===== config.mk =====
export PLATFORM = ihp-sg13g2
export DESIGN_NAME = m_icache
export DESIGN_NICKNAME = d
export VERILOG_FILES = /design/src/rtl/icache_pkg.sv /design/src/rtl/m_icache_array.sv /design/src/rtl/m_icache.sv
export SDC_FILE = /design/constraint.sdc
export NUM_CORES = 1
export LEC_CHECK = 0
export ABC_AREA = 1
export BUFFER_PORTS_ARGS = -buffer_cell sg13g2_buf_2
export CAP_MARGIN = 40
export CORE_AREA = 20 20 287 422
export CTS_CLUSTER_DIAMETER = 40
export DETAILED_ROUTE_END_ITERATION = 7
export DIE_AREA = 0 0 307 442
export PLACE_DENSITY = 0.82
export SYNTH_ARGS = -nofsm -noshare
export SYNTH_HDL_FRONTEND = slang
export SYNTH_SLANG_ARGS = --single-unit

===== constraint.sdc =====
create_clock -name clk -period 1.7 [get_ports clk]
set_input_delay 0.255 -clock clk [delete_from_list [all_inputs] [get_ports clk]]
set_output_delay 0.255 -clock clk [all_outputs]
set_load 0.005 [all_outputs]

===== src/rtl/icache_pkg.sv =====
// Shared definitions for the instruction cache and the fetch stage:
// line geometry, controller states, reset PC and address field helpers.
package icache_pkg;

    localparam int LINE_BYTES     = 16;
    localparam int WORDS_PER_LINE = 4;

    localparam logic [31:0] RESET_PC = 32'h0000_1000;

    typedef enum logic {
        LOOKUP = 1'b0,
        WAIT   = 1'b1
    } state_t;

    // Line index sits directly above the 4-bit byte offset.
    function automatic logic [31:0] addr_index(input logic [31:0] addr, input int iw);
        return (addr >> 4) & ((32'd1 << iw) - 32'd1);
    endfunction

    function automatic logic [31:0] addr_tag(input logic [31:0] addr, input int iw);
        return addr >> (4 + iw);
    endfunction

    function automatic logic [1:0] addr_word(input logic [31:0] addr);
        return addr[3:2];
    endfunction

endpackage


===== src/rtl/m_icache_array.sv =====
// Valid/tag/data storage for the direct-mapped cache: combinational read,
// one synchronous line write, synchronous invalidate-all, async valid clear.
module m_icache_array
    import icache_pkg::*;
#(
    parameter int LINES = 4,
    parameter int IW    = $clog2(LINES),
    parameter int TAG_W = 28 - IW
) (
    input  logic                      clk,
    input  logic                      reset,
    input  logic [IW-1:0]             rd_index,
    output logic                      rd_valid,
    output logic [TAG_W-1:0]          rd_tag,
    output logic [LINE_BYTES*8-1:0]   rd_data,
    input  logic                      wr_en,
    input  logic [IW-1:0]             wr_index,
    input  logic [TAG_W-1:0]          wr_tag,
    input  logic [LINE_BYTES*8-1:0]   wr_data,
    input  logic                      inv_all
);

    localparam int LINE_W = LINE_BYTES * 8;

    logic [LINES-1:0]  valid_q, valid_d;
    logic [TAG_W-1:0]  tag_q  [LINES];
    logic [TAG_W-1:0]  tag_d  [LINES];
    logic [LINE_W-1:0] data_q [LINES];
    logic [LINE_W-1:0] data_d [LINES];

    // Invalidate-all wins over a same-cycle install.
    always_comb begin
        valid_d = valid_q;
        tag_d   = tag_q;
        data_d  = data_q;
        if (wr_en) begin
            valid_d[wr_index] = 1'b1;
            tag_d[wr_index]   = wr_tag;
            data_d[wr_index]  = wr_data;
        end
        if (inv_all) begin
            valid_d = '0;
        end
    end

    always_ff @(posedge clk or posedge reset) begin
        if (reset) begin
            valid_q <= '0;
        end else begin
            valid_q <= valid_d;
        end
    end

    always_ff @(posedge clk) begin
        tag_q  <= tag_d;
        data_q <= data_d;
    end

    assign rd_valid = valid_q[rd_index];
    assign rd_tag   = tag_q[rd_index];
    assign rd_data  = data_q[rd_index];

endmodule


===== src/rtl/m_icache.sv =====
// Direct-mapped read-only instruction cache: same-cycle hits, single
// outstanding line refill over a req/ack handshake, flush with drop.
module m_icache
    import icache_pkg::*;
#(
    parameter int LINES = 4
) (
    input  logic         clk,
    input  logic         reset,
    input  logic [31:0]  pc_in,
    input  logic         flush,
    output logic [31:0]  instr,
    output logic         instr_valid,
    output logic         stall,
    output logic         mem_req,
    output logic [31:0]  mem_addr,
    input  logic         mem_ack,
    input  logic [127:0] mem_rdata
);

    localparam int IW    = $clog2(LINES);
    localparam int TAG_W = 28 - IW;

    state_t             state_q, state_d;
    logic               mem_req_q, mem_req_d;
    logic [31:0]        mem_addr_q, mem_addr_d;
    logic               drop_q, drop_d;

    logic [IW-1:0]      pc_index, wr_index;
    logic [TAG_W-1:0]   pc_tag, wr_tag;
    logic [1:0]         pc_word;
    logic               rd_valid;
    logic [TAG_W-1:0]   rd_tag;
    logic [127:0]       rd_data;
    logic               wr_en;
    logic               hit;

    assign pc_index = IW'(addr_index(pc_in, IW));
    assign pc_tag   = TAG_W'(addr_tag(pc_in, IW));
    assign pc_word  = addr_word(pc_in);

    // Refill lands at the latched miss address, never the live PC.
    assign wr_index = IW'(addr_index(mem_addr_q, IW));
    assign wr_tag   = TAG_W'(addr_tag(mem_addr_q, IW));

    assign hit = (state_q == LOOKUP) && !flush && rd_valid && (rd_tag == pc_tag);

    m_icache_array #(
        .LINES (LINES),
        .IW    (IW),
        .TAG_W (TAG_W)
    ) u_array (
        .clk      (clk),
        .reset    (reset),
        .rd_index (pc_index),
        .rd_valid (rd_valid),
        .rd_tag   (rd_tag),
        .rd_data  (rd_data),
        .wr_en    (wr_en),
        .wr_index (wr_index),
        .wr_tag   (wr_tag),
        .wr_data  (mem_rdata),
        .inv_all  (flush)
    );

    always_comb begin
        state_d     = state_q;
        mem_req_d   = mem_req_q;
        mem_addr_d  = mem_addr_q;
        drop_d      = drop_q;
        wr_en       = 1'b0;
        instr_valid = hit;
        stall       = !hit;
        instr       = hit ? rd_data[{pc_word, 5'b0} +: 32] : 32'h0;

        case (state_q)
            LOOKUP: begin
                if (!flush && !hit) begin
                    mem_addr_d = {pc_in[31:4], 4'b0000};
                    mem_req_d  = 1'b1;
                    state_d    = WAIT;
                end
            end
            WAIT: begin
                // A flush seen during or with the ack discards the returning line.
                if (mem_ack) begin
                    wr_en     = !drop_q && !flush;
                    mem_req_d = 1'b0;
                    drop_d    = 1'b0;
                    state_d   = LOOKUP;
                end else if (flush) begin
                    drop_d = 1'b1;
                end
            end
            default: begin
                state_d = LOOKUP;
            end
        endcase
    end

    always_ff @(posedge clk or posedge reset) begin
        if (reset) begin
            state_q    <= LOOKUP;
            mem_req_q  <= 1'b0;
            mem_addr_q <= 32'h0;
            drop_q     <= 1'b0;
        end else begin
            state_q    <= state_d;
            mem_req_q  <= mem_req_d;
            mem_addr_q <= mem_addr_d;
            drop_q     <= drop_d;
        end
    end

    assign mem_req  = mem_req_q;
    assign mem_addr = mem_addr_q;

endmodule


## After elaboration in Yosys (flattened, before gate mapping)

Cells that the tools add are included.

| operators by class | value |
|---|---|
| magnitude comparators | 6 |
| equality and inequality tests | 3 |
| shifts and indexed selects | 1 |
| muxes and demuxes | 29 |
| bitwise logic cells | 4 |
| reduce and logical (&&, ||, !) cells | 15 |

Operators with widths:

| cell | number |
|---|---|
| $bwmux W512 | 1 |
| $mux W128 | 3 |
| $bmux W128 S2 | 1 |
| $demux W128 S2 | 1 |
| $shiftx A128 B8 Y32 | 1 |
| $bwmux W104 | 1 |
| $mux W26 | 3 |
| $bmux W26 S2 | 1 |
| $demux W26 S2 | 1 |
| $mux W32 | 1 |
| $eq A26 B26 Y1 | 1 |
| $mux W1 | 10 |
| $mux W4 | 2 |
| $logic_and A1 B1 Y1 | 7 |
| $ge A3 B3 Y1 const B | 2 |
| $lt A2 B3 Y1 const B | 2 |
| $not A2 Y3 | 2 |
| $reduce_and A2 Y1 | 3 |
| $or A4 B4 Y4 | 1 |
| $pmux W1 S2 | 2 |
| $reduce_bool A2 Y1 | 2 |
| $logic_not A1 Y1 | 3 |
| $lt A3 B1 Y1 const B | 1 |
| $bmux W1 S2 | 1 |
| 5 further kinds | 5 |

| word-level totals | value |
|---|---|
| register bits after elaboration | 651 |
| input bits | 164 |
| output and inout bits | 67 |
| word-level logic and storage cells | 71 |

## Logic depth before layout (Yosys ltp)

Gate-level depths: netlist of run 1.

| logic depth | value |
|---|---|
| depth after elaboration | 10 |
| mapped depth | 17 |
| depth with buffers taken out | 14 |

## Hierarchy

Synthesis of run 1 repeated with hierarchy kept, for this count alone.

| second synthesis, totals | value |
|---|---|
| cell total of the unflattened synthesis | 4584 |
| area, all modules | 64860.0 um^2 |

Modules (own cells, without submodules):

| module | times used | cells an instance | area each (um^2) |
|---|---|---|---|
| m_icache_array | 1 | 4150 | 59374.4 |
| m_icache | 1 | 434 | 5485.5 |

## Worst setup path after synthesis of run 1

Ideal clock, no wire load.

| timing path | value |
|---|---|
| path type | input to output |
| start point | in pc_in[4] |
| end point | out instr[21] |
| arrival time | 1290 ps |
| required time | 1445 ps |
| slack | 155 ps |
| stages on the path | 14 |
| path through | buf_16 inv_8 buf_16 buf_16 nand2_2 nand3_1 nand3b_1 nor2b_1 nand3_1 nor3_2 nand3_1 buf_4 buf_4 nor3_2 |

| on the way | value |
|---|---|
| longest elaborated chain between the ends | 7 |

RTL lines:

| element | RTL line | RTL |
|---|---|---|
| start, declared | m_icache.sv:10 | `input logic [31:0] pc_in,` |
| branches (longest 6 deep; another with $bmux W128 S2) | n/a |  |
| $mux W32 (*) | m_icache.sv:74 | `instr = hit ? rd_data[{pc_word, 5'b0} +: 32] : 32'h0;` |
| end, declared | m_icache.sv:12 | `output logic [31:0] instr,` |

Mark *: on every way between the ends. The select of a mux whose other input is x is not followed.

## Worst setup path after layout of run 1

| timing path | value |
|---|---|
| start point | reg u_array.valid_q[2] |
| end point | out instr[23] |

| on the way | value |
|---|---|
| longest elaborated chain between the ends | 5 |

RTL lines:

| element | RTL line | RTL |
|---|---|---|
| start, declared | m_icache_array.sv:25 | `logic [LINES-1:0] valid_q, valid_d;` |
| start signal, assigned | m_icache_array.sv:50 | `valid_q <= valid_d;` |
| $bmux W1 S2 | m_icache_array.sv:59 | `assign rd_valid = valid_q[rd_index];` |
| $mux W1 (implied by the code) | m_icache_array.sv:59 |  |
| $logic_and A1 B1 Y1 (2 in series) | m_icache.sv:46 | `assign hit = (state_q == LOOKUP) && !flush && rd_valid && (rd_tag == pc_tag);` |
| $mux W32 | m_icache.sv:74 |  |

No other way between the ends. The select of a mux whose other input is x is not followed.

==> results_dict.tcl, run 1 <==
set metrics [dict create \
    status "finished with violations" \
    violations "max-fanout violations, negative setup slack" \
    io_pins 231 \
    finClkSkew_ns 0.00811 \
    critPathLaunchType "flop" \
    crit_arrival_ns 1.82 \
    drive_gt1_frac 0.158 \
    clock_path_buffers 3 \
    final_nets 5134 \
    die_area_sq_um 136000 \
    rows 105 \
    fin_setup_tns_ns -11.07 \
    maxCapViolations 0 \
    synth.ff_latch_count 651 \
    p_per_area_nw_per_um2 771 \
    synth_flop_cell "dfrbpq_1" \
    setup_slack_ns -0.375 \
    routed_wl_mm 135 \
    place_area_sq_um 67500 \
    setup_viol 35 \
    drv_fanout 1 \
    grt_remaining_overflow 0 \
    syn_area_sq_um 58100 \
    crit_family "simple AND/OR/NAND/NOR gates" \
    first_pass_iters 7 \
    wl_metal2_mm 74.0 \
    final_cell_mix "o21ai_1, nand2_1, dfrbpq_1" \
    die_x_microns 307 \
    cts.clk_slew.worst_paths_ns 0.02 \
    regArea_sq_um 31900 \
    fmax_mhz 482 \
    routedWlPerCell_microns 26.9 \
    n_tap_cell 0 \
    vias_per_cell 5.95 \
    avgSynthCellArea_sq_um 15.9 \
    slew_headroom 0.875 \
    drc_errors 0 \
    cp.required_ns 1.44 \
    hp-class "in -> reg" \
    gp_congestion 0.534 \
    cp_slowest_cell "dfrbpq_2" \
    die_y_microns 442 \
    cts_tree "built" \
    crit_top_cell "nand3_1" \
    min_period_ns 2.08 \
    core_sq_um 106000 \
    clk-insertion-delay-late_ns 0.35 \
    r2r_start "u_array.valid_q[2]" \
    holdBufCountCts 0 \
    rsz0062_at_grt "true" \
    end_kind "output pin" \
    max_stage_delay_ns 0.19 \
    crit_path_max_fanout 8 \
    grt_pass1_wl_mm 203 \
    antennaDiodeCount 0 \
    num_vias 30000 \
    fill_cells 4661 \
    worst_ir_drop_vdd_v 0.0618 \
    port_buffers 224 \
    numCtsBuffers 118 \
    crit_type "reg -> out" \
    clock_sinks 651 \
    hold_viol_final 0 \
    grt_max_degree 17 \
    start_util 0.549 \
    design_area_sq_um 75000 \
    antenna_found_initial 0 \
    crit_path_cell_trace "inv_4 > nand2_2 > nand3_1 > nand2_1 > nand2_2 > nor2b_1 > nand3_1 > nor3_2 > nand3_1 > buf_8 > buf_8 > buf_16 > nor3_2 > buf_2" \
    ys_warn_count 1 \
    dr_wl_metal3_mm 50.5 \
    drtIter0Drc 2230 \
    critical_path_buf_inv_count 5 \
    grt_usage 0.127 \
    worst_hold_startpoint "mem_ack" \
    synth.distinct_cells 28 \
    syn_inst 3663 \
    p_leak_uw 2.50 \
    cts-root-buf "buf_16" \
    grt_pass1_vias 28000 \
    worst_hold_slack_ns 0.0660 \
    wl_metal4_mm 10.8 \
    worstMarginPinSlew_ns 0.312 \
    dp_hpwl_mm 103 \
    cts_max_level 4 \
    multi_input_area_sq_um 21700 \
    yosysSeqAreaShare 0.549 \
    final_common_cell "o21ai_1" \
    crit_start "u_array.valid_q[2]" \
    fin_crit_sh 1.22 \
    slew_viol_final 0 \
    ant_nets 0 \
    syn_to_final_growth_pct 29.2 \
]
==> kinds of logic after synthesis <==
kind of cell	share of synthesized area
multiplexers	0.0200
AND/OR/NAND/NOR	0.172
other	0.000250
buffers and inverters	0.0803
XOR/XNOR	0.00250
AO/OA/AOI/OAI	0.176
flip-flops	0.549
==> final timing paths <==
check,end,depth (start not counted),slack (ns)
setup / recovery,instr[23],14,-0.38
hold / removal,state_q,2,0.07
setup reg to reg,u_array.valid_q[2],26,-0.31
hold reg to reg,u_array.data_q[313],2,0.28
max in group asynchronous,mem_addr[29],4,1.01
min in group asynchronous,mem_addr[8],2,0.25
==> registers in the layout, indices dropped and copies added, names as in the netlist <==
name             cells
u_array.tag_q      104
u_array.data_q     512
u_array.valid_q      4
mem_addr            28
mem_req              1
state_q              1
drop_q               1
==> report_power, final <==
group	internal [uW]	switching, uW
combinational	3700	4820
sequential	29700	2370
clock	11900	5310
==> cell usage after synthesis (2+ instances only) <==
master | n | area share
a21oi_1 | 175 | 0.027
a22oi_1 | 37 | 0.0069
and2_1 | 2 | 0.00031
buf_1 | 93 | 0.012
buf_16 | 11 | 0.0086
buf_2 | 152 | 0.024
buf_4 | 16 | 0.0040
buf_8 | 14 | 0.0057
dfrbpq_1 | 651 | 0.55
inv_1 | 278 | 0.026
inv_8 | 2 | 0.00062
mux2_1 | 64 | 0.020
nand2_1 | 770 | 0.096
nand2_2 | 69 | 0.013
nand2b_1 | 105 | 0.016
nand3_1 | 121 | 0.019
nand3b_1 | 5 | 0.0011
nand4_1 | 2 | 0.00037
nor2_1 | 132 | 0.016
nor2_2 | 3 | 0.00056
nor2b_1 | 3 | 0.00047
nor3_1 | 25 | 0.0039
nor3_2 | 15 | 0.0042
o21ai_1 | 906 | 0.14
xnor2_1 | 7 | 0.0017
xor2_1 | 3 | 0.00075
==> stage by stage <==
step	setup slack (ns)	instances	util	total power (uW)
floorplan	0.155	4281	-	37000
global placement	-0.321	4807	0.638	39600
detailed placement	-0.501	4813	0.639	40200
CTS	-0.342	5039	0.708	57600
global route	-0.509	5035	0.710	59800
finish	-0.375	5035	0.710	57800
==> final cells by class <==
cell class                 count  area share
tie                          620      0.0600
clock buffer                 145      0.0839
clock inverter                40     0.00375
sequential                   651       0.425
multi-input combinational   2444       0.289
inverter                     280      0.0208
timing repair buffer         855       0.117
==> what timing repair did <==
action / in CTS / in global routing
resized for setup: 64 / 24
setup endpoints to repair: 34 / 65
setup buffers: 41 / 9
pin swaps: 37 / 27
==> metal layers <==
layer	track usage	up-vias	share of wire
Metal1	-	14700	-
Metal2	0.355	13800	0.55
Metal3	0.166	1460	0.37
Metal4	0.00900	11	0.080
Metal5	0	-	0.00066
Power figures use the tool's default switching activity.
==> run 2, diff against run 1 <==
CAP_MARGIN = unset   (was 40)
SETUP_SLACK_MARGIN = 0.15   (was unset)
==> results_dict.tcl, run 2 (same netlist as run 1, synthesis figures left out) <==
set metrics [dict create \
    multi_input_area_sq_um 21700 \
    design_area_sq_um 75200 \
    maxCapViolations 0 \
    grt_max_degree 17 \
    io_pins 231 \
    status "finished with violations" \
    port_buffers 224 \
    num_vias 30000 \
    critical_path_buf_inv_count 29 \
    hold_viol_final 0 \
    p_sw_uw 12500 \
    die_x_microns 307 \
    n_tap_cell 0 \
    drtIter0Drc 2388 \
    fin_total_pwr_uw 57800 \
    gp_congestion 0.534 \
    drive_gt1_frac 0.158 \
    critPathLaunchType "flop" \
    final_nets 5149 \
    clk-insertion-delay-late_ns 0.34 \
    rows 105 \
    crit_top_cell "buf_1" \
    violations "max-fanout violations, negative setup slack" \
    cts_tree "built" \
    slew_headroom 0.876 \
    cts_max_level 4 \
    drv_fanout 1 \
    ant_nets 0 \
    end_kind "flop" \
    antennaDiodeCount 0 \
    crit_arrival_ns 2.47 \
    fill_cells 4617 \
    grt_pass1_vias 28000 \
    p_seq_frac 0.555 \
    syn_to_final_growth_pct 29.5 \
    p_comb_frac 0.148 \
    hp-class "in -> reg" \
    max_stage_delay_ns 0.20 \
    cts.clk_slew.worst_paths_ns 0.02 \
    cp_slowest_cell "dfrbpq_2" \
    min_period_ns 2.26 \
    clock_path_buffers 3 \
    vias_per_cell 5.94 \
    p_per_area_nw_per_um2 769 \
    worst_ir_drop_vdd_v 0.0620 \
    dp_hpwl_mm 103 \
    pre_cts_ws_ns -0.501 \
    final_cell_mix "o21ai_1, nand2_1, dfrbpq_1" \
    finClkSkew_ns 0.00855 \
    worstMarginPinSlew_ns 0.311 \
    die_y_microns 442 \
    switching_share 0.216 \
    cts-root-buf "buf_16" \
    clock_sinks 651 \
    routedWlPerCell_microns 27.0 \
    grt_usage 0.128 \
    crit_family "buffers and inverters" \
    antenna_found_initial 0 \
    grt_pass1_wl_mm 204 \
    regArea_sq_um 31900 \
    setup_viol 65 \
    die_area_sq_um 136000 \
    p_clk_frac 0.298 \
    drc_errors 0 \
    fin_crit_sh 1.33 \
    core_sq_um 106000 \
    crit_type "reg -> reg" \
    rsz0062_at_grt "true" \
    largest_register_ffs 512 \
    regMostFlops "u_array.data_q" \
    first_pass_iters 8 \
    cp.required_ns 1.91 \
    internal-power_uw 45300 \
    place_area_sq_um 67500 \
    grt_remaining_overflow 0 \
    start_util 0.549 \
    crit_path_max_fanout 2 \
    final_common_cell "o21ai_1" \
    routed_wl_mm 136 \
    setup_slack_ns -0.561 \
    slew_viol_final 0 \
    numCtsBuffers 118 \
    fmax_mhz 442 \
    p_leak_uw 2.49 \
]
==> run 2: cell types whose count changed in the layout (fill, tap and decap cells not counted) <==
| cell | before | now |
|---|---|---|
| buf_8 | 77 | 83 |
| nand2_1 | 762 | 765 |
| dfrbpq_2 | 5 | 2 |
| buf_2 | 355 | 360 |
| nand2_2 | 77 | 74 |
| buf_4 | 74 | 72 |
| inv_2 | 20 | 18 |
| buf_1 | 352 | 358 |
| dfrbpq_1 | 646 | 649 |
| inv_1 | 291 | 293 |
==> run 2: worst reg2reg max path, delay by kind of cell (launching register included) <==
| family | cells | stage delay (ns) |
|---|---|---|
| AOI/OAI and AO/OA | 1 | 0.10 |
| buffers and inverters | 29 | 1.80 |
| DFF | 1 | 0.20 |
==> run 2: path summary, 6_finish.rpt <==
check | end | depth (start not counted) | startpoint | slack, ns
min | state_q | 2 | mem_ack | 0.07
max in group asynchronous | mem_addr[29] | 4 | reset | 1.01
min reg2reg | drop_q | 2 | drop_q | 0.28
min in group asynchronous | mem_addr[14] | 2 | reset | 0.26
max | u_array.valid_q[2] | 30 | u_array.valid_q[2] | -0.56
max reg2reg | u_array.valid_q[2] | 30 | u_array.valid_q[2] | -0.56
==> run 2: power groups by stage <==
stage | registers, uW | logic [uW] | clock network [uW]
after floorplan | 31300 | 5700 | 0
after global placement | 31900 | 7670 | 0
after detailed placement | 32100 | 8090 | 0
after CTS | 32000 | 8390 | 17200
after global routing | 32500 | 9550 | 17800
final | 32100 | 8540 | 17200
==> run 2: per-layer routing <==
layer | track usage | routed length, microns
Metal2 | 0.353 | 74000
Metal5 | 0 | 192
Metal4 | 0.0117 | 11600
Metal3 | 0.166 | 50300
==> run 2: final cells by class <==
| cell class | count | area share |
|---|---|---|
| tie | 620 | 0.0598 |
| timing repair buffer | 870 | 0.120 |
| sequential | 651 | 0.424 |
| clock buffer | 145 | 0.0837 |
| multi-input combinational | 2444 | 0.288 |
| inverter | 280 | 0.0207 |
| clock inverter | 40 | 0.00374 |
==> run 2: what timing repair did <==
action                                  in CTS  in global routing
resized for setup                           71                 24
hold buffers                                 0                  0
endpoints found under the setup margin      65                123
pin swaps                                   43                 15
setup buffers                               44                  8
==> run 2: stage by stage <==
step / cells / hold slack [ns] / TNS, ns / util
2_1_floorplan: 4281 / 0.262 / 0 / -
5_1_grt: 5050 / 0.0233 / -28.99 / 0.711
3_5_place_dp: 4813 / 0.279 / -24.59 / 0.639
4_1_cts: 5042 / 0.00318 / -15.08 / 0.709
6_report: 5050 / 0.0707 / -21.91 / 0.711
3_3_place_gp: 4807 / 0.274 / -14.95 / 0.638
==> run 3, diff against run 2 <==
clock period = 2.7 ns   (was 1.7 ns; I/O delays follow)
==> results_dict.tcl, run 3 (same netlist as run 1, synthesis figures left out) <==
set metrics [dict create \
    finClkSkew_ns 0.00895 \
    final_cell_mix "o21ai_1, nand2_1, dfrbpq_1" \
    dp_hpwl_mm 98.3 \
    grt_remaining_overflow 0 \
    cts-root-buf "buf_16" \
    grt_pass1_wl_mm 193 \
    syn_to_final_growth_pct 24.1 \
    routed_wl_mm 128 \
    numCtsBuffers 117 \
    stdcell_count 4892 \
    hold_viol_final 0 \
    rsz0062_at_grt "true" \
    io_pins 231 \
    slew_headroom 0.727 \
    grt_usage 0.120 \
    gp_congestion 0.535 \
    vias_per_cell 5.85 \
    drc_errors 0 \
    die_y_microns 442 \
    crit_top_cell "buf_2" \
    cts_max_level 4 \
    p_leak_uw 2.59 \
    status "finished with violations" \
    die_area_sq_um 136000 \
    largest_register_ffs 512 \
    cts.clk_slew.worst_paths_ns 0.02 \
    max_stage_delay_ns 0.21 \
    violations "max-fanout violations" \
    die_x_microns 307 \
    fin_setup_tns_ns 0 \
    routedWlPerCell_microns 26.2 \
    critical_path_buf_inv_count 6 \
    port_buffers 224 \
    start_util 0.549 \
    antenna_found_initial 0 \
    grt_max_degree 17 \
    worstMarginPinSlew_ns 0.684 \
    place_area_sq_um 65400 \
    worst_hold_slack_ns 0.227 \
    drive_gt1_frac 0.123 \
    num_vias 28600 \
    grt_pass1_vias 27100 \
    p_per_area_nw_per_um2 498 \
    antennaDiodeCount 0 \
    critPathLaunchType "input pin" \
    dp.cells 4699 \
    dr_wl_metal3_mm 49.4 \
    cp.required_ns 2.30 \
    core_sq_um 106000 \
    final_nets 4985 \
    clk-insertion-delay-late_ns 0.34 \
    clock_sinks 651 \
    hp-class "in -> reg" \
    design_area_sq_um 72100 \
    cp_slowest_cell "o21ai_1" \
    fin_crit_sh 0.908 \
    final_common_cell "o21ai_1" \
    crit_arrival_ns 2.05 \
    setup_viol 0 \
    wl_metal4_mm 8.72 \
    end_kind "output pin" \
    rows 105 \
    cts_tree "built" \
    maxCapViolations 0 \
    drtIter0Drc 2133 \
    crit_type "in -> out" \
    worst_ir_drop_vdd_v 0.0140 \
    n_tap_cell 0 \
    wl_metal2_mm 70.3 \
    min_period_ns 2.45 \
    crit_path_max_fanout 8 \
    fin_total_pwr_uw 35900 \
    first_pass_iters 5 \
    regMostFlops "u_array.data_q" \
    slew_viol_final 0 \
    crit_family "buffers and inverters" \
    ant_nets 0 \
    clock_path_buffers 3 \
    fmax_mhz 408 \
    drv_fanout 1 \
    crit_path_cell_trace "buf_2 > buf_2 > buf_2 > buf_1 > buf_2 > nor2_1 > o21ai_1 > mux2_1 > a21oi_1 > nor3_1 > buf_2" \
]
run 3: repair_timing:
item / 4_1_cts / 5_1_grt
setup buffers: 0 / 3
endpoints found under the setup margin: 4 / 34
gates resized for setup: 1 / 24
pin swaps: 0 / 2
hold buffers: 0 / 0
hold endpoints to repair: 0 / 0
run 3: cell type report:
class,count,area (sq um)
Fill cell,5006,33600
Sequential cell,651,31900
Clock inverter,48,334
Tie cell,620,4500
Multi-Input combinational cell,2444,21500
Inverter,280,1550
Clock buffer,142,6200
Timing Repair Buffer,707,6070
run 3: worst reg2reg max path, stage by stage, from the launching register on:
cell and delay (ns):
dfrbpq_1 0.20, nand2_1 0.08, nor3_1 0.24, nand3_1 0.65, buf_8 0.24, buf_4 0.09, buf_1 0.15, buf_8 0.12
o21ai_1 0.08
run 3: per-stage QoR:
step	util	worst slack [ns]
final	0.682	0.247
after global routing	0.682	0.106
after CTS	0.681	0.155
after detailed placement	0.619	0.128
after global placement	0.619	0.190
after floorplan	-	0.855
run 3: routing by layer:
metal	share of wire	global-route usage	up-vias
Metal1	-	-	14400
Metal2	0.55	0.326	13100
Metal3	0.38	0.163	1168
Metal4	0.068	0.0102	6
Metal5	0.000070	0	-
run 3: worst paths after layout:
check,startpoint,endpoint,slack [ns],cells past startpoint
worst max-delay path,pc_in[2],instr[14],0.25,11
worst min register to register,u_array.data_q[301],u_array.data_q[301],0.28,2
max in group asynchronous,reset,mem_addr[24],1.79,4
min in group asynchronous,reset,mem_addr[12],0.43,2
worst max register to register,state_q,u_array.data_q[264],0.72,8
worst min-delay path,mem_ack,state_q,0.23,2
run 3: where the power goes:
group          switching [uW]  total (uW)  internal [uW]
Sequential               1430       20100          18700
Clock                    3300       10700           7400
Combinational            2900        5030           2130
